The PDK used here is IHP SG13G2 with a modified .lib file: the timing, capacitance and power values were changed, while the .lef, .gds and wire RC files are unchanged. All results below are for the modified .lib, and differ from what the original PDK gives.

`config.mk`:
```
export PLATFORM = ihp-sg13g2
export DESIGN_NAME = halt_drain_dump
export DESIGN_NICKNAME = d
export VERILOG_FILES = /design/src/rtl/halt_drain_dump.sv
export SDC_FILE = /design/constraint.sdc
export NUM_CORES = 1
export LEC_CHECK = 0
export BUFFER_PORTS_ARGS = -buffer_cell sg13g2_buf_2
export CORE_UTILIZATION = 30
export CTS_CLUSTER_DIAMETER = 40
export CTS_CLUSTER_SIZE = 4
export DETAILED_ROUTE_END_ITERATION = 12
export HOLD_SLACK_MARGIN = 0.03
export LIB_FILES = /design/modified/sg13g2_stdcell_typ_1p20V_25C.lib
export PLACE_DENSITY = 0.53
export SYNTH_ARGS = -nofsm -noshare
export SYNTH_HDL_FRONTEND = slang
export SYNTH_SLANG_ARGS = --single-unit
```
`constraint.sdc`:
```
create_clock -name CLOCK -period 4.2 [get_ports CLOCK]
set_input_delay 1.26 -clock CLOCK [delete_from_list [all_inputs] [get_ports CLOCK]]
set_output_delay 1.26 -clock CLOCK [all_outputs]
set_load 0.01 [all_outputs]
```
`src/rtl/halt_drain_dump.sv`:
```
// rtl/halt_drain_dump.sv - halt detect, pipeline drain and data-memory dump streamer
// Optional checksum beat after the last word is enabled by defining DUMP_CHECKSUM_EN.
module halt_drain_dump #(
  parameter int          DRAIN_CYCLES = 4,
  parameter int          MEM_WORDS    = 512,
  parameter logic [31:0] HALT_WORD    = 32'hFFFF_FFFF
) (
  input  logic        CLOCK,
  input  logic        RESET,
  input  logic [31:0] inst_f,
  input  logic        inst_valid,
  output logic        cpu_freeze,
  output logic [8:0]  mem_rd_addr,
  input  logic [31:0] mem_rd_data,
  output logic        dump_valid,
  input  logic        dump_ready,
  output logic [31:0] dump_data,
  output logic [8:0]  dump_addr,
  output logic        dump_last,
  output logic        done
);

  localparam logic [1:0] S_RUN   = 2'd0;
  localparam logic [1:0] S_DRAIN = 2'd1;
  localparam logic [1:0] S_DUMP  = 2'd2;
  localparam logic [1:0] S_DONE  = 2'd3;

  localparam logic [3:0] DRAIN_LOAD = 4'(DRAIN_CYCLES - 1);
  localparam logic [9:0] LAST_WORD  = 10'(MEM_WORDS - 1);
`ifdef DUMP_CHECKSUM_EN
  localparam logic [9:0] LAST_BEAT  = 10'(MEM_WORDS);
`else
  localparam logic [9:0] LAST_BEAT  = LAST_WORD;
`endif

  logic [1:0]  state_q, state_d;
  logic [3:0]  drain_cnt_q, drain_cnt_d;
  logic [9:0]  addr_cnt_q, addr_cnt_d;
  logic        valid_q, valid_d;
  logic        last_q, last_d;
  logic [31:0] data_q, data_d;
  logic [8:0]  daddr_q, daddr_d;
`ifdef DUMP_CHECKSUM_EN
  logic [31:0] xsum_q, xsum_d;
`endif

  logic halt_det;
  logic beat_accept;
  logic issue;

  // A halt word coinciding with RESET is ignored so it cannot survive reset.
  assign halt_det    = !RESET && inst_valid && (inst_f == HALT_WORD) && (state_q == S_RUN);
  assign cpu_freeze  = (state_q != S_RUN) || halt_det;
  assign mem_rd_addr = (state_q == S_DUMP) ? addr_cnt_q[8:0] : 9'd0;
  assign beat_accept = valid_q && dump_ready;
  assign issue       = (state_q == S_DUMP) && (addr_cnt_q <= LAST_BEAT) && (!valid_q || dump_ready);

  assign dump_valid = valid_q;
  assign dump_data  = data_q;
  assign dump_addr  = daddr_q;
  assign dump_last  = last_q;
  assign done       = (state_q == S_DONE);

  always_comb begin
    state_d     = state_q;
    drain_cnt_d = drain_cnt_q;
    addr_cnt_d  = addr_cnt_q;
    valid_d     = valid_q;
    last_d      = last_q;
    data_d      = data_q;
    daddr_d     = daddr_q;
`ifdef DUMP_CHECKSUM_EN
    xsum_d      = xsum_q;
`endif
    case (state_q)
      S_RUN: begin
        if (halt_det) begin
          drain_cnt_d = DRAIN_LOAD;
          addr_cnt_d  = 10'd0;
          state_d     = (DRAIN_LOAD == 4'd0) ? S_DUMP : S_DRAIN;
        end
      end
      S_DRAIN: begin
        // Leaving as the counter reaches zero makes halt-to-DUMP exactly DRAIN_CYCLES.
        drain_cnt_d = drain_cnt_q - 4'd1;
        addr_cnt_d  = 10'd0;
        if (drain_cnt_q <= 4'd1) begin
          drain_cnt_d = 4'd0;
          state_d     = S_DUMP;
        end
      end
      S_DUMP: begin
        if (beat_accept && last_q) begin
          valid_d = 1'b0;
          last_d  = 1'b0;
          state_d = S_DONE;
        end else if (issue) begin
          valid_d    = 1'b1;
          last_d     = (addr_cnt_q == LAST_BEAT);
          addr_cnt_d = addr_cnt_q + 10'd1;
`ifdef DUMP_CHECKSUM_EN
          if (addr_cnt_q == LAST_BEAT) begin
            data_d  = xsum_q;
            daddr_d = 9'h1FF;
          end else begin
            data_d  = mem_rd_data;
            daddr_d = addr_cnt_q[8:0];
            xsum_d  = xsum_q ^ mem_rd_data;
          end
`else
          data_d  = mem_rd_data;
          daddr_d = addr_cnt_q[8:0];
`endif
        end else if (beat_accept) begin
          valid_d = 1'b0;
        end
      end
      S_DONE: begin
        state_d = S_DONE;
      end
      default: begin
        state_d = S_RUN;
      end
    endcase
  end

  always_ff @(posedge CLOCK) begin
    if (RESET) begin
      state_q     <= S_RUN;
      drain_cnt_q <= 4'd0;
      addr_cnt_q  <= 10'd0;
      valid_q     <= 1'b0;
      last_q      <= 1'b0;
      data_q      <= 32'd0;
      daddr_q     <= 9'd0;
`ifdef DUMP_CHECKSUM_EN
      xsum_q      <= 32'd0;
`endif
    end else begin
      state_q     <= state_d;
      drain_cnt_q <= drain_cnt_d;
      addr_cnt_q  <= addr_cnt_d;
      valid_q     <= valid_d;
      last_q      <= last_d;
      data_q      <= data_d;
      daddr_q     <= daddr_d;
`ifdef DUMP_CHECKSUM_EN
      xsum_q      <= xsum_d;
`endif
    end
  end

endmodule

```
`ihp-sg13g2_excerpts/config.mk`:
```
# From ihp-sg13g2/config.mk (excerpt)
# A value set with ?= is a default, which the design's own settings replace.
export DONT_USE_CELLS += \
sg13g2_lgcp_1 \
sg13g2_sighold \
sg13g2_slgcp_1 \
sg13g2_dfrbp_2
export CORE_MARGIN ?= 17.5
export PLACE_DENSITY ?= 0.65
export MIN_ROUTING_LAYER    ?= Metal2
export MAX_ROUTING_LAYER    ?= Metal5
```
`ihp-sg13g2_excerpts/tech.lef`:
```
# From ihp-sg13g2/lef/sg13g2_tech.lef (excerpt)
LAYER Metal2
  TYPE ROUTING ;
  DIRECTION VERTICAL ;
  PITCH 0.48 ;
  WIDTH 0.20 ;
END Metal2
LAYER Metal3
  TYPE ROUTING ;
  DIRECTION HORIZONTAL ;
  PITCH 0.42 ;
  WIDTH 0.20 ;
END Metal3
LAYER Metal4
  TYPE ROUTING ;
  DIRECTION VERTICAL ;
  PITCH 0.48 ;
  WIDTH 0.20 ;
END Metal4
LAYER Metal5
  TYPE ROUTING ;
  DIRECTION HORIZONTAL ;
  PITCH 0.42 ;
  WIDTH 0.20 ;
END Metal5
# From ihp-sg13g2/lef/sg13g2_stdcell.lef (excerpt)
SITE CoreSite
  CLASS CORE ;
  SIZE 0.48 BY 3.78 ;
END CoreSite
```
`ihp-sg13g2_excerpts/setRC.tcl`:
```
# From ihp-sg13g2/setRC.tcl (excerpt)
# kohm/um and pF/um, for estimates until the routed wires are extracted.
set_layer_rc -layer Metal2 -resistance 2.53519E-03 -capacitance 1.69121E-04
set_layer_rc -layer Metal3 -resistance 1.54329E-03 -capacitance 1.82832E-04
set_layer_rc -layer Metal4 -resistance 6.31424E-04 -capacitance 1.66454E-04
set_layer_rc -layer Metal5 -resistance 6.84051E-04 -capacitance 8.57431E-05
set_wire_rc -signal -resistance 2.07259E-03 -capacitance 1.73072E-04
set_wire_rc -clock -resistance 2.48603E-03 -capacitance 1.44812E-04
```
`ihp-sg13g2_excerpts/modified/cells.lib`:
```
/* modified .lib: these are not the original PDK's values */
/* An excerpt, not the whole library; the values are the modified ones that the flow read. Cells:
   for some kinds of gate, the type with the most total area after synthesis (run 1). Some cells of
   the worst setup path after synthesis (run 1) are included. Some of that path's arcs have their
   delay table, with only the index points near the path's slews and loads. Further tables are
   examples, with their first few index points only. Other cells, attributes and tables are omitted.
   */
/* /design/modified/sg13g2_stdcell_typ_1p20V_25C.lib (modified) */
library (sg13g2_stdcell_typ_1p20V_25C) {
  delay_model : table_lookup;
  capacitive_load_unit (1,pf);
  leakage_power_unit : "1pW";
  time_unit : "1ns";
  voltage_unit : "1V";
  nom_voltage : 1.2;
  power_lut_template (POWER_7x7ds1) {
    variable_1 : input_transition_time;
    variable_2 : total_output_net_capacitance;
  }
  lu_table_template (TIMING_DELAY_7x7ds1) {
    variable_1 : input_net_transition;
    variable_2 : total_output_net_capacitance;
  }
  power_lut_template (passive_POWER_7x1ds1) {
    variable_1 : input_transition_time;
  }
  cell (sg13g2_a21oi_1) {
    area : 9.072;
    cell_leakage_power : 115.622;
    pin (Y) {
      direction : "output";
      function : "!((A1*A2)+B1)";
      timing () {
        related_pin : "A1";
        timing_sense : negative_unate;
        timing_type : combinational;
        cell_rise (TIMING_DELAY_7x7ds1) {
          index_1 ("0.0186, 0.0966");
          index_2 ("0.001, 0.0234");
          values ( \
            "0.0492557, 0.187638", \
            "0.0762802, 0.22172" \
          );
        }
      }
      internal_power () {
        related_pin : "B1";
        rise_power (POWER_7x7ds1) {
          index_1 ("0.0186, 0.0966, 0.174");
          index_2 ("0.001, 0.0234, 0.039");
          values ( \
            "0.00211659, 0.00253889, 0.00249994", \
            "0.00206049, 0.00230401, 0.00234934", \
            "0.00220583, 0.00223176, 0.00228792" \
          );
        }
      }
    }
    pin (A1) {
      direction : "input";
      capacitance : 0.00349615;
    }
    pin (A2) {
      direction : "input";
      capacitance : 0.00353741;
    }
    pin (B1) {
      direction : "input";
      capacitance : 0.00333882;
    }
  }
  cell (sg13g2_and2_1) {
    area : 9.072;
    cell_leakage_power : 108.712;
    pin (X) {
      direction : "output";
      function : "(A*B)";
      timing () {
        related_pin : "B";
        timing_sense : positive_unate;
        timing_type : combinational;
        cell_fall (TIMING_DELAY_7x7ds1) {
          index_1 ("0.174, 0.3294");
          index_2 ("0.001, 0.0234");
          values ( \
            "0.117236, 0.174465", \
            "0.149586, 0.210188" \
          );
        }
      }
    }
    pin (A) {
      direction : "input";
      capacitance : 0.00302565;
    }
    pin (B) {
      direction : "input";
      capacitance : 0.00301798;
    }
  }
  cell (sg13g2_buf_1) {
    area : 7.2576;
    cell_leakage_power : 126.865;
    pin (X) {
      direction : "output";
      function : "A";
      timing () {
        related_pin : "A";
        timing_sense : positive_unate;
        timing_type : combinational;
        cell_rise (TIMING_DELAY_7x7ds1) {
          index_1 ("0.0186, 0.0966");
          index_2 ("0.001, 0.0234, 0.039");
          values ( \
            "0.0586471, 0.136072, 0.187491", \
            "0.0979097, 0.176089, 0.227592" \
          );
        }
      }
    }
    pin (A) {
      direction : "input";
      capacitance : 0.00233129;
    }
  }
  cell (sg13g2_dfrbpq_1) {
    area : 48.9888;
    cell_leakage_power : 602.409;
    pin (Q) {
      direction : "output";
      function : "IQ";
      timing () {
        related_pin : "CLK";
        timing_sense : non_unate;
        timing_type : rising_edge;
        cell_rise (TIMING_DELAY_7x7ds1) {
          index_1 ("0.0186, 0.0966");
          index_2 ("0.001, 0.0234");
          values ( \
            "0.153186, 0.217125", \
            "0.190005, 0.254508" \
          );
        }
      }
    }
    pin (CLK) {
      direction : "input";
      capacitance : 0.00340671;
      internal_power () {
        rise_power (passive_POWER_7x1ds1) {
          index_1 ("0.0186, 0.0966");
          values ( \
            "0.00762229, 0.00735574" \
          );
        }
      }
    }
    pin (D) {
      direction : "input";
      capacitance : 0.00174613;
    }
    pin (RESET_B) {
      direction : "input";
      capacitance : 0.00625659;
    }
    ff (IQ,IQN) {
      clear : "RESET_B'";
      clocked_on : "CLK";
      next_state : "D";
    }
  }
  cell (sg13g2_inv_1) {
    area : 5.4432;
    cell_leakage_power : 93.2447;
    pin (Y) {
      direction : "output";
      function : "!(A)";
      timing () {
        related_pin : "A";
        timing_sense : negative_unate;
        timing_type : combinational;
        cell_rise (TIMING_DELAY_7x7ds1) {
          index_1 ("0.0186, 0.0966, 0.174");
          index_2 ("0.001, 0.0234");
          values ( \
            "0.0248833, 0.102725", \
            "0.0481984, 0.154129", \
            "0.0598458, 0.194846" \
          );
        }
      }
    }
    pin (A) {
      direction : "input";
      capacitance : 0.00266673;
    }
  }
  cell (sg13g2_mux2_1) {
    area : 18.144;
    cell_leakage_power : 248.802;
    pin (X) {
      direction : "output";
      function : "(!S*A0)+(S*A1)";
      timing () {
        related_pin : "A0";
        timing_sense : positive_unate;
        timing_type : combinational;
        cell_rise (TIMING_DELAY_7x7ds1) {
          index_1 ("0.0186, 0.0966, 0.174");
          index_2 ("0.001, 0.0234");
          values ( \
            "0.102647, 0.1944", \
            "0.148788, 0.240974", \
            "0.180187, 0.273533" \
          );
        }
      }
    }
    pin (A0) {
      direction : "input";
      capacitance : 0.00280836;
    }
    pin (A1) {
      direction : "input";
      capacitance : 0.00291346;
    }
    pin (S) {
      direction : "input";
      capacitance : 0.00510081;
    }
  }
  cell (sg13g2_nand2_1) {
    area : 7.2576;
    cell_leakage_power : 87.7452;
    pin (Y) {
      direction : "output";
      function : "!(A*B)";
      internal_power () {
        related_pin : "B";
        rise_power (POWER_7x7ds1) {
          index_1 ("0.0186, 0.0966, 0.174");
          index_2 ("0.001, 0.0234");
          values ( \
            "0.00216751, 0.00233145", \
            "0.001998, 0.00218019", \
            "0.00212727, 0.00211166" \
          );
        }
      }
    }
    pin (A) {
      direction : "input";
      capacitance : 0.00259734;
    }
    pin (B) {
      direction : "input";
      capacitance : 0.00268031;
    }
  }
  cell (sg13g2_nand2b_1) {
    area : 9.072;
    pin (Y) {
      direction : "output";
      function : "!(!A_N*B)";
      timing () {
        related_pin : "B";
        timing_sense : negative_unate;
        timing_type : combinational;
        cell_rise (TIMING_DELAY_7x7ds1) {
          index_1 ("0.0186, 0.0966, 0.174");
          index_2 ("0.001, 0.0234, 0.039");
          values ( \
            "0.0387119, 0.133921, 0.198188", \
            "0.077462, 0.198065, 0.26393", \
            "0.0979363, 0.249349, 0.322563" \
          );
        }
      }
    }
    pin (A_N) {
      direction : "input";
      capacitance : 0.00201796;
    }
    pin (B) {
      direction : "input";
      capacitance : 0.00272283;
    }
  }
  cell (sg13g2_nand4_1) {
    area : 10.8864;
    pin (Y) {
      direction : "output";
      function : "!(A*B*C*D)";
      timing () {
        related_pin : "D";
        timing_sense : negative_unate;
        timing_type : combinational;
        cell_fall (TIMING_DELAY_7x7ds1) {
          index_1 ("0.0186, 0.0966, 0.174, 0.3294, 0.6408");
          index_2 ("0.001, 0.0234");
          values ( \
            "0.122775, 0.386117", \
            "0.161015, 0.429178", \
            "0.18722, 0.463885", \
            "0.225685, 0.523942", \
            "0.277698, 0.625118" \
          );
        }
      }
    }
    pin (A) {
      direction : "input";
      capacitance : 0.00258393;
    }
    pin (B) {
      direction : "input";
      capacitance : 0.00270931;
    }
    pin (C) {
      direction : "input";
      capacitance : 0.00272616;
    }
    pin (D) {
      direction : "input";
      capacitance : 0.00269941;
    }
  }
  cell (sg13g2_nor2_1) {
    area : 7.2576;
    cell_leakage_power : 137.653;
    pin (Y) {
      direction : "output";
      function : "!(A+B)";
    }
    pin (A) {
      direction : "input";
      capacitance : 0.00370963;
    }
    pin (B) {
      direction : "input";
      capacitance : 0.00356125;
    }
  }
  cell (sg13g2_nor4_1) {
    area : 10.8864;
    pin (Y) {
      direction : "output";
      function : "!(A+B+C+D)";
      timing () {
        related_pin : "C";
        timing_sense : negative_unate;
        timing_type : combinational;
        cell_rise (TIMING_DELAY_7x7ds1) {
          index_1 ("0.0966, 0.174");
          index_2 ("0.001, 0.0234");
          values ( \
            "0.145879, 0.468464", \
            "0.166256, 0.497842" \
          );
        }
      }
    }
    pin (A) {
      direction : "input";
      capacitance : 0.00364383;
    }
    pin (B) {
      direction : "input";
      capacitance : 0.00366366;
    }
    pin (C) {
      direction : "input";
      capacitance : 0.00362624;
    }
    pin (D) {
      direction : "input";
      capacitance : 0.00345576;
    }
  }
  cell (sg13g2_o21ai_1) {
    area : 9.072;
    cell_leakage_power : 136.771;
    pin (Y) {
      direction : "output";
      function : "!((A1+A2)*B1)";
      timing () {
        related_pin : "A1";
        timing_sense : negative_unate;
        timing_type : combinational;
        cell_rise (TIMING_DELAY_7x7ds1) {
          index_1 ("0.0186, 0.0966");
          index_2 ("0.001, 0.0234, 0.039");
          values ( \
            "0.0715204, 0.239281, 0.354153", \
            "0.102023, 0.273954, 0.389129" \
          );
        }
      }
    }
    pin (A1) {
      direction : "input";
      capacitance : 0.00354013;
    }
    pin (A2) {
      direction : "input";
      capacitance : 0.00350763;
    }
    pin (B1) {
      direction : "input";
      capacitance : 0.00337011;
    }
  }
  cell (sg13g2_or3_1) {
    area : 12.7008;
    cell_leakage_power : 196.296;
    pin (X) {
      direction : "output";
      function : "(A+B+C)";
      timing () {
        related_pin : "A";
        timing_sense : positive_unate;
        timing_type : combinational;
        cell_rise (TIMING_DELAY_7x7ds1) {
          index_1 ("0.0186, 0.0966, 0.174");
          index_2 ("0.001, 0.0234, 0.039");
          values ( \
            "0.0568096, 0.116333, 0.154798", \
            "0.092789, 0.15266, 0.191089", \
            "0.11725, 0.178082, 0.216478" \
          );
        }
      }
    }
    pin (A) {
      direction : "input";
      capacitance : 0.00311308;
    }
    pin (B) {
      direction : "input";
      capacitance : 0.00303316;
    }
    pin (C) {
      direction : "input";
      capacitance : 0.0028837;
    }
  }
  cell (sg13g2_tiehi) {
    area : 7.2576;
    cell_leakage_power : 51.0982;
    pin (L_HI) {
      direction : "output";
      function : "1";
    }
  }
  cell (sg13g2_xnor2_1) {
    area : 14.5152;
    cell_leakage_power : 264.883;
    pin (Y) {
      direction : "output";
      function : "!(A^B)";
      timing () {
        related_pin : "A";
        timing_sense : non_unate;
        timing_type : combinational;
        cell_rise (TIMING_DELAY_7x7ds1) {
          index_1 ("0.0186, 0.0966");
          index_2 ("0.001, 0.0234, 0.039");
          values ( \
            "0.055484, 0.190143, 0.281874", \
            "0.0835766, 0.222955, 0.315057" \
          );
        }
      }
    }
    pin (A) {
      direction : "input";
      capacitance : 0.00612775;
    }
    pin (B) {
      direction : "input";
      capacitance : 0.00554626;
    }
  }
}
```
# results with the modified .lib
======== Yosys cells after proc, flatten, opt, wreduce, memory -nomap -nowiden ========
Index checks and enable logic that the tools add are counted.
word-level totals
  register bits after elaboration ......... 59
  output and inout port bits .............. 54
cells by class
  add/subtract/negate cells ............... 2
  equality and inequality tests ........... 10
  order comparisons ....................... 2
  reduce and logical (&&, ||, !) cells .... 23
  bitwise operators ....................... 1
  multiplexer cells ....................... 17
operator list
  cell                                                              count
  == test 32 bit (second input constant)                            1
  2-to-1 mux 10 bit                                                 3
  one-hot mux 10 bit (3 select lines)                               1
  adder 10 x 1 -> 10 bit (second input constant)                    1
  == test 10 x 9 -> 1 bit (second input constant)                   1
  less-or-equal comparator 10 x 9 -> 1 bit (second input constant)  1
  2-to-1 mux 9 bit                                                  1
  2-to-1 mux 4 bit                                                  2
  inequality test 2 bit (second input constant)                     4
  one-hot mux 2 bit (4 select lines)                                1
  one-hot mux 4 bit (2 select lines)                                1
  logical AND 1 bit                                                 7
  2-to-1 mux 2 bit                                                  3
  AND reduction 2 bit                                               3
  AND reduction 3 bit                                               2
  nonzero test 2 bit                                                3
  nonzero test 3 bit                                                2
  2-to-1 mux 1 bit                                                  5
  == test 2 bit (second input constant)                             2
  less-or-equal comparator 4 x 1 -> 1 bit (second input constant)   1
  AND reduction 4 bit                                               1
  subtractor 4 x 1 -> 4 bit (second input constant)                 1
  == test 2 x 1 -> 1 bit (second input constant)                    1
  zero test 1 bit                                                   2
  other kinds (4)                                                   5

======== Depth between registers and ports, before layout ========
Gate-level depths: netlist (run 1).
  depth in word-level cells ............... 6
  depth in mapped cells ................... 7

======== Worst setup path after synthesis (run 1) ========
OpenSTA, ideal clock, no wires.
  kind .................................... input to output
  start ................................... input port inst_f[26]
  end ..................................... output port cpu_freeze
  stages .................................. 5
  slack ................................... 0.767 ns
  data arrival time ....................... 2.173 ns
  path buffers ............................ 0
  cells stage by stage .................... nand4_1 -> nor4_1 -> nand4_1 -> and2_1 -> nand2b_1
between the ends
  longest elaborated chain between the ends .. 4
RTL lines
  element                         line  RTL
  start, declared                 10    input logic [31:0] inst_f,
  == test 32 bit                  52    assign halt_det = !RESET && inst_valid && (inst_f == HALT_WORD) && (state_q == S_RUN);
  logical AND 1 bit (2 in a row)  52
  logical OR 1 bit                53    assign cpu_freeze = (state_q != S_RUN) || halt_det;
  end, declared                   12    output logic cpu_freeze,
Every way passes these cells.

======== Worst setup path after layout (run 1) ========
Ends and elaborated chain as after synthesis.

======== Use of the excerpt's cells after synthesis (run 1) ========
cells by type
  cell              count  area of all instances (um^2)
  dfrbpq_1          59     2890.3
  nand2_1           87     631.4
  a21oi_1           48     435.5
  and2_1            20     181.4
  nand4_1           12     130.6
  buf_1             16     116.1
  nor2_1            15     108.9
  xnor2_1           5      72.6
  o21ai_1           7      63.5
  inv_1             7      38.1
  nand2b_1          4      36.3
  nor4_1            2      21.8
  mux2_1            1      18.1
  or3_1             1      12.7
  tiehi             1      7.3
  other types (13)  27     301.2
  all cells         312    5065.8

======== Worst setup path after synthesis (run 1), arc by arc ========
OpenSTA, ideal clock, no wires.
start of the path
  kind .................................... input to output
  arrival at the input port ............... 1.2600 ns
arcs
  cell      arc     transitions   input transition (ns)  fanout  load capacitance (pF)  cell delay (ns)  output arrival (ns)
  nand4_1   D to Y  rise to fall  0.0000                 1       0.0036                 0.1442           1.4042
  nor4_1    C to Y  fall to rise  0.1145                 2       0.0058                 0.2205           1.6247
  nand4_1   D to Y  rise to fall  0.1986                 4       0.0111                 0.3194           1.9441
  and2_1    B to X  fall to fall  0.2456                 2       0.0052                 0.1432           2.0873
  nand2b_1  B to Y  fall to rise  0.0332                 1       0.0100                 0.0862           2.1734
at the end point
  data arrival time ....................... 2.1734 ns
  data required time ...................... 2.9400 ns
  slack ................................... 0.7666 ns

# results with the modified .lib
==> results.cfg, run 1 <==
[cts]
htreeDepth = 4
postCtsSetupBuffers = 0
cts_hold_buf = 0
cts_made_buffers = 17
ctsResizeCount = 0
cts_tree = built
clock-sinks = 59
root_buffer = buf_4
clock_latency_ns = 0.40
cts.clk_slew.worst_paths_ns = 0.04
clockBufferDepth = 2

[cells_and_area]
areaGrowthSynthToFinish_pct = 39.8
multi_input_area_um2 = 2000
final_nets = 583
drive_gt1_frac = 0.282
seq_area_um2 = 2890
num_antenna_cells = 0
nFillCells = 1070

[power_and_ir_drop]
pwr-share-seq = 0.468
p_sw_mw = 0.199
p_leak_nw = 575
vdd_ir_drop_max_mv = 5.77
power_density_nw_per_um2 = 158
pwr-share-comb = 0.035
swShare = 0.179
internal_power_mw = 0.917
p_clk_frac = 0.497

[sta]
final-setup-viol-count = 0
rsz0062_at_grt = false
slew_viol_final = 0
hold_viol_final = 0
relSlewSlack = 0.851
min_period_over_period = 0.901
tns_ns = 0
max_freq_mhz = 264
hold-worst-slack_ns = 0.323
fin_ws_ns = 0.417
drv_fanout = 1
fin_skew_ns = 0.00286
tightest_slew_ns = 0.372
min_period_ns = 3.78

[detailed_routing]
detail_route.iter0.violations = 84
antenna_left = 0
vias_per_cell = 4.97
wl_um = 11500
wl_per_cell_um = 22.2
vias = 2573
firstDrtPassIters = 4
drcViolationCount = 0

[synth]
ys_warn_count = 1
synthFlopType = dfrbpq_1
ys_ff_latch = 59
synth_commonest_cells = nand2_1 (87), dfrbpq_1 (59), a21oi_1 (48), and2_1 (20), buf_1 (16)
synth_mux_area_frac = 0.00358
syn_inst = 312
ys_types = 28
synth_comb_area_leader = simple AND/OR/NAND/NOR gates
yosysMostFrequentCell = nand2_1
synthTopCellsByArea = dfrbpq_1 (57%), nand2_1 (12%), a21oi_1 (8.6%)
netlist.top_cell.by_area = dfrbpq_1
synth.top_cell.area_share = 0.571
synthXorXnorAreaFrac = 0.0201
synth_area_um2 = 5070
synth-compound-area-share = 0.110
synth_area_per_cell_um2 = 16.2
synth_seq_area_share = 0.571
synthSimpleGateAreaFrac = 0.263

[placed_design]
dp_hpwl_um = 9380
dp_slack_ns = 0.395
port_buffers = 121
place_congestion = 0.618

[global_route]
antenna_found_initial = 0
track_usage = 0.0584
grt_overflow_total = 0
grt_max_degree = 17
grt_pass1_wl_um = 17700
grt_pass1_vias = 2764

[floorplan]
pin_count = 122
coreArea_um2 = 16700
fp.dieH_um = 165
die_width_um = 165
well_tap_count = 0
die_area_um2 = 27200
rows = 34
initial_core_util = 0.304

[setup_path]
worst-setup-path-type = in2out
ff2ff_setup_slack_ns = 2.24
worstPathRequired_ns = 2.94
cp_max_fo = 4
end_kind = output port
arrival_ns = 2.52
start_kind = input port

[hold_path]
hold_class = reg2reg

[run_status]
status = finished with violations
failed_checks = fanout limit

[job]
drv_cap = 0
power by group through the flow:
stage	Combinational, mW	Clock, mW	Sequential [mW]
2_1_floorplan	0.0128	0	0.530
3_3_place_gp	0.0374	0	0.530
3_5_place_dp	0.0381	0	0.530
4_1_cts	0.0382	0.572	0.523
5_1_grt	0.0430	0.598	0.522
6_report	0.0387	0.555	0.523
critical path, stage by stage:
cell      delay (ns)
buf_2           0.06
nand4_1         0.16
nor4_1          0.27
nand4_1         0.42
and2_1          0.17
nand2b_1        0.06
buf_2           0.11
placed cells by master, fill, tap and decap left out:
master / count
a21o_1: 1
a21oi_1: 48
a221oi_1: 3
and2_1: 20
and3_2: 1
and4_1: 2
buf_1: 22
buf_2: 121
buf_4: 6
buf_8: 16
dfrbpq_1: 59
inv_1: 7
mux2_1: 1
nand2_1: 87
nand2b_1: 4
nand2b_2: 1
nand3_1: 3
nand3b_1: 1
nand4_1: 12
nor2_1: 15
nor2_2: 1
nor2b_1: 3
nor3_1: 7
nor4_1: 2
o21ai_1: 7
or2_1: 1
or3_1: 1
tiehi: 59
xnor2_1: 5
xor2_1: 2
state kept, by name, summed over array words and instances (netlist names):
name	flops
drain_cnt_q	4
dump_data	32
dump_addr	9
dump_last	1
addr_cnt_q	10
state_q	2
dump_valid	1
logic make-up (layout without fill, tap and decap cells):
logic type,after synthesis,after routing
multiplexers,1,1
AND/OR/NAND/NOR,161,161
XOR/XNOR,7,7
flip-flops,59,59
buffers and inverters,24,172
AO/OA/AOI/OAI,59,59
other,1,59
through the flow:
step / instances / util / total power, mW / cell area (um^2)
finish: 518 / 0.425 / 1.12 / 7080
global route: 518 / 0.425 / 1.16 / 7080
CTS: 518 / 0.425 / 1.13 / 7080
detailed placement: 496 / 0.397 / 0.568 / 6620
global placement: 496 / 0.397 / 0.567 / 6620
floorplan: 370 / - / 0.542 / 5490
final timing paths:
path                                     from            end  cells past startpoint
worst max-delay path               inst_f[26]     cpu_freeze                      7
worst min-delay path            dump_data[26]  dump_data[26]                      2
worst max register to register     state_q[0]  dump_data[25]                      8
worst min register to register  dump_data[26]  dump_data[26]                      2
layout make-up:
type / count / area share
Sequential cell: 59 / 0.408
Multi-Input combinational cell: 228 / 0.283
Timing Repair Buffer: 143 / 0.178
Clock buffer: 22 / 0.0656
Tie cell: 59 / 0.0605
Inverter: 7 / 0.00538
metal layers:
layer | track usage | up-vias | wire length [um]
Metal5 | 0 | - | 0
Metal4 | 0 | 0 | 28
Metal3 | 0.0982 | 9 | 5430
Metal2 | 0.140 | 1122 | 6040
Metal1 | - | 1442 | -
No activity file was read; power rests on OpenSTA's default activity.
==> run 2, diff against run 1 <==
--- a/config.mk
+++ b/config.mk
@@ -12,6 +12,7 @@
 export DETAILED_ROUTE_END_ITERATION = 12
 export HOLD_SLACK_MARGIN = 0.03
 export LIB_FILES = /design/modified/sg13g2_stdcell_typ_1p20V_25C.lib
+export MAX_ROUTING_LAYER = Metal4
 export PLACE_DENSITY = 0.53
 export SYNTH_ARGS = -nofsm -noshare
 export SYNTH_HDL_FRONTEND = slang
# results with the modified .lib
==> run 2 against run 1 <==
Compared with the run above:
- the flow still finishes with violations (fanout limit)
- sequential cell count unchanged
- power about the same
- global-route usage increased by 2.3 points
- die area unchanged
- core utilization unchanged
- clock skew increased by 0.0051 ns
- combinational power about the same
- routed wire length about the same
- sequential share of layout area unchanged
- first-iteration DRC count decreased by 15%
- sequential power about the same
- non-clock buffer count unchanged
- critical path type unchanged
==> results.cfg, run 2 (synthesized netlist as in run 1, its figures left out) <==
[floorplan]
initial_core_util = 0.304
pin_count = 122
coreArea_um2 = 16700
die_area_um2 = 27200
fp.dieH_um = 165
well_tap_count = 0
die_width_um = 165
rows = 34

[cts]
htreeDepth = 4
root_buffer = buf_4
clock_latency_ns = 0.40
cts.clk_slew.worst_paths_ns = 0.04
clockBufferDepth = 2
cts_made_buffers = 17
cts_tree = built
clock-sinks = 59
cts_hold_buf = 0
ctsResizeCount = 0
postCtsSetupBuffers = 0

[setup_path]
arrival_ns = 2.54
end_kind = output port
crit_chain = buf_2 -> nand4_1 -> nor4_1 -> nand4_1 -> and2_1 -> nand2b_1 -> buf_2
start_kind = input port
cp_max_fo = 4
critical-path-top-delay-family = simple AND/OR/NAND/NOR gates
worstPathRequired_ns = 2.94
slowest_stage = nand4_1
worst-setup-path-type = in2out
cpPeakStageDelay_ns = 0.42
crit_buf_inv = 2

[power_and_ir_drop]
pwr-share-seq = 0.468
pwr-share-comb = 0.035
vdd_ir_drop_max_mv = 5.77
internal_power_mw = 0.917
p_leak_nw = 575
p_clk_frac = 0.497
power_density_nw_per_um2 = 158
swShare = 0.179
p_sw_mw = 0.200

[placed_design]
post-place-cells = 496
place_congestion = 0.780
dp_hpwl_um = 9380
dpl-instance-area_um2 = 6620
port_buffers = 121

[sta]
max_freq_mhz = 263
slew_viol_final = 0
rsz0062_at_grt = false
min_period_ns = 3.80
min_period_over_period = 0.906
tns_ns = 0
tightest_slew_ns = 0.370
relSlewSlack = 0.853
fin_skew_ns = 0.00801
hold_viol_final = 0
final-setup-viol-count = 0
drv_fanout = 1

[hold_path]
hold_class = reg2reg

[detailed_routing]
firstDrtPassIters = 4
vias_per_cell = 4.96
wl_um = 11500
drcViolationCount = 0
vias = 2569
detail_route.iter0.violations = 71
antenna_left = 0
wl_per_cell_um = 22.2

[cells_and_area]
areaGrowthSynthToFinish_pct = 39.8
drive_gt1_frac = 0.282
final_nets = 583
largest_register_ffs = 32
final_cell_mix = buf_2 (121), nand2_1 (87), dfrbpq_1 (59), tiehi (59), a21oi_1 (48)
num_antenna_cells = 0
design_area_um2 = 7080
final_common_cell = buf_2
final_cells = 518

[run_status]
status = finished with violations
failed_checks = fanout limit

[global_route]
grt_pass1_wl_um = 17700
grt_overflow_total = 0
track_usage = 0.0812
antenna_found_initial = 0
grt_pass1_vias = 2798
grt_max_degree = 17

[job]
drv_cap = 0
==> run 2: cell counts in the layout (fill, tap and decap cells not counted) <==
Identical to the previous run, type by type.
==> run 2: layer usage <==
metal / GRT usage / up-vias / wire length [um]
Metal1: - / 1438 / -
Metal2: 0.140 / 1123 / 6050
Metal3: 0.0988 / 8 / 5410
Metal4: 0 / 0 / 31
Metal5: - / - / 0
==> run 2: path summary, 6_finish.rpt <==
path,slack (ns),depth (start not counted),startpoint,endpoint
hold / removal,0.32,2,dump_data[26],dump_data[26]
setup reg to reg,2.24,8,state_q[0],dump_data[25]
setup / recovery,0.40,7,inst_f[26],cpu_freeze
hold reg to reg,0.32,2,dump_data[26],dump_data[26]
==> run 2: stage by stage <==
step | util | total power [mW] | hold slack (ns) | worst slack, ns
2_1_floorplan | - | 0.542 | 0.300 | 0.767
3_3_place_gp | 0.397 | 0.567 | 0.310 | 0.383
3_5_place_dp | 0.397 | 0.568 | 0.315 | 0.395
4_1_cts | 0.425 | 1.13 | 0.326 | 0.393
5_1_grt | 0.425 | 1.16 | 0.341 | 0.221
6_report | 0.425 | 1.12 | 0.323 | 0.396
==> run 2: area by class of cell <==
cell class	instances	area [um^2]
fill	1070	9570
multi-input combinational	228	2000
tie	59	428
clock buffer	22	464
sequential	59	2890
inverter	7	38.1
timing repair buffer	143	1260
==> run 2: worst register-to-register path: cells and delay by family (launching register included) <==
kind	cells	stage delay (ns)
buffers and inverters	3	0.67
DFF	1	0.25
and+or+nand+nor	4	0.85
AOI/OAI and AO/OA	1	0.08
==> run 2: power groups by stage <==
stage | Clock, mW | Sequential, mW | Combinational [mW]
finish | 0.556 | 0.523 | 0.0388
global route | 0.598 | 0.522 | 0.0431
CTS | 0.572 | 0.523 | 0.0382
detailed placement | 0 | 0.530 | 0.0381
global placement | 0 | 0.530 | 0.0374
floorplan | 0 | 0.530 | 0.0128
==> run 3, diff against run 2 <==
--- a/config.mk
+++ b/config.mk
@@ -5,7 +5,7 @@
 export SDC_FILE = /design/constraint.sdc
 export NUM_CORES = 1
 export LEC_CHECK = 0
-export BUFFER_PORTS_ARGS = -buffer_cell sg13g2_buf_2
+export BUFFER_PORTS_ARGS = -buffer_cell sg13g2_buf_4
 export CORE_UTILIZATION = 30
 export CTS_CLUSTER_DIAMETER = 40
 export CTS_CLUSTER_SIZE = 4
# results with the modified .lib
==> run 3 against run 2 <==
Compared with the run above:
- critical endpoint unchanged
- fmax increased by 1.4%
- register-to-register slack about the same
- global-route usage increased by 0.39 points
- highest routed layer unchanged
- sequential share of layout area decreased by 3.5 points
- the flow still finishes with violations (fanout limit)
- die area unchanged
- core utilization increased by 4.0 points
- via count decreased by 1.7%
==> results.cfg, run 3 (synthesized netlist as in run 1, its figures left out) <==
[cts]
clock-sinks = 59
cts_hold_buf = 0
clockBufferDepth = 2
postCtsSetupBuffers = 0
clock_latency_ns = 0.40
cts_made_buffers = 17
ctsResizeCount = 0
htreeDepth = 4
cts.clk_slew.worst_paths_ns = 0.04
cts_tree = built
root_buffer = buf_4

[global_route]
grt_pass1_vias = 2814
track_usage = 0.0851
grt_max_degree = 17
grt_overflow_total = 0
antenna_found_initial = 0
grt_pass1_wl_um = 18400

[floorplan]
pin_count = 122
initial_core_util = 0.304
rows = 34
coreArea_um2 = 16700
die_width_um = 165
fp.dieH_um = 165
well_tap_count = 0
die_area_um2 = 27200

[sta]
max_freq_mhz = 267
slew_viol_final = 0
drv_fanout = 1
min_period_ns = 3.75
relSlewSlack = 0.835
hold-worst-slack_ns = 0.326
tightest_slew_ns = 0.414
min_period_over_period = 0.893
fin_skew_ns = 0.00325
tns_ns = 0
rsz0062_at_grt = false
final-setup-viol-count = 0
hold_viol_final = 0

[setup_path]
cp_max_fo = 2
ff2ff_setup_slack_ns = 2.25
rr_startpoint = state_q[0]
arrival_ns = 2.49
worst-setup-path-type = in2out
timing.rr.end = dump_data[23]
start_kind = input port
reg2reg_depth = 8
crit_start = inst_f[26]
worstPathRequired_ns = 2.94
end_kind = output port

[hold_path]
hold_class = reg2reg
hold_path_depth = 2
worstHoldStart = dump_addr[8]
min_to = dump_addr[8]

[detailed_routing]
wl_metal4_um = 19
wl_per_cell_um = 22.8
drt-metal2-wl_um = 6310
detail_route.iter0.violations = 83
antenna_left = 0
firstDrtPassIters = 4
vias_per_cell = 4.88
wl_um = 11800
drcViolationCount = 0
vias = 2526
metal3_length_um = 5480

[placed_design]
port_buffers = 121
dpl-instance-area_um2 = 7280
dp_hpwl_um = 9690
place_congestion = 0.772

[run_status]
failed_checks = fanout limit
status = finished with violations

[power_and_ir_drop]
p_leak_nw = 559
vdd_ir_drop_max_mv = 1.11
power_density_nw_per_um2 = 146

[cells_and_area]
final_nets = 583
seq_area_um2 = 2890
drive_gt1_frac = 0.282
nFillCells = 1028
post-route-util = 0.465
largest_register_ffs = 32
final_common_cell = buf_4
design_area_um2 = 7740
multi_input_area_um2 = 2000
num_antenna_cells = 0
final_cell_mix = buf_4 (127), nand2_1 (87), dfrbpq_1 (59), tiehi (59), a21oi_1 (48)
areaGrowthSynthToFinish_pct = 52.8

[job]
drv_cap = 0
## run 3: cell types whose count changed in the layout (fill, tap and decap cells not counted)
| cell | previous run | this run |
|---|---|---|
| buf_2 | 121 | 0 |
| buf_4 | 6 | 127 |
## run 3: cell type report
type / count / share of cell area
Timing Repair Buffer: 143 / 0.247
Sequential cell: 59 / 0.373
Tie cell: 59 / 0.0553
Inverter: 7 / 0.00492
Multi-Input combinational cell: 228 / 0.259
Clock buffer: 22 / 0.0600
## run 3: through the flow
| step | total power [mW] | std cells | setup WS [ns] |
|---|---|---|---|
| finish | 1.13 | 518 | 0.449 |
| global route | 1.18 | 518 | 0.300 |
| CTS | 1.15 | 518 | 0.410 |
| detailed placement | 0.583 | 496 | 0.407 |
| global placement | 0.582 | 496 | 0.435 |
| floorplan | 0.542 | 370 | 0.767 |
## run 3: worst max path at each step
stage / cells past startpoint / end / slack (ns)
after CTS: 7 / cpu_freeze / 0.41
final: 7 / cpu_freeze / 0.45
after global placement: 7 / cpu_freeze / 0.43
after floorplan: 5 / cpu_freeze / 0.77
after detailed placement: 7 / cpu_freeze / 0.41
after global routing: 7 / cpu_freeze / 0.30
## run 3: routing by layer
layer	vias to the layer above	part of all wire	GRT usage
Metal4	0	0.0016	0
Metal3	6	0.46	0.102
Metal1	1444	-	-
Metal2	1076	0.53	0.148
Metal5	-	0	-
## run 3: where the power goes
| part | total (mW) | switching [mW] | internal [mW] |
|---|---|---|---|
| clock | 0.555 | 0.180 | 0.374 |
| combinational | 0.0537 | 0.0190 | 0.0346 |
| sequential | 0.523 | 0.0000000000220 | 0.523 |
| total | 1.13 | 0.199 | 0.932 |
## run 3: worst max-delay path: stages
cell      delay [ns]
buf_4           0.08
nand4_1         0.17
nor4_1          0.29
nand4_1         0.34
and2_1          0.15
nand2b_1        0.08
buf_4           0.13
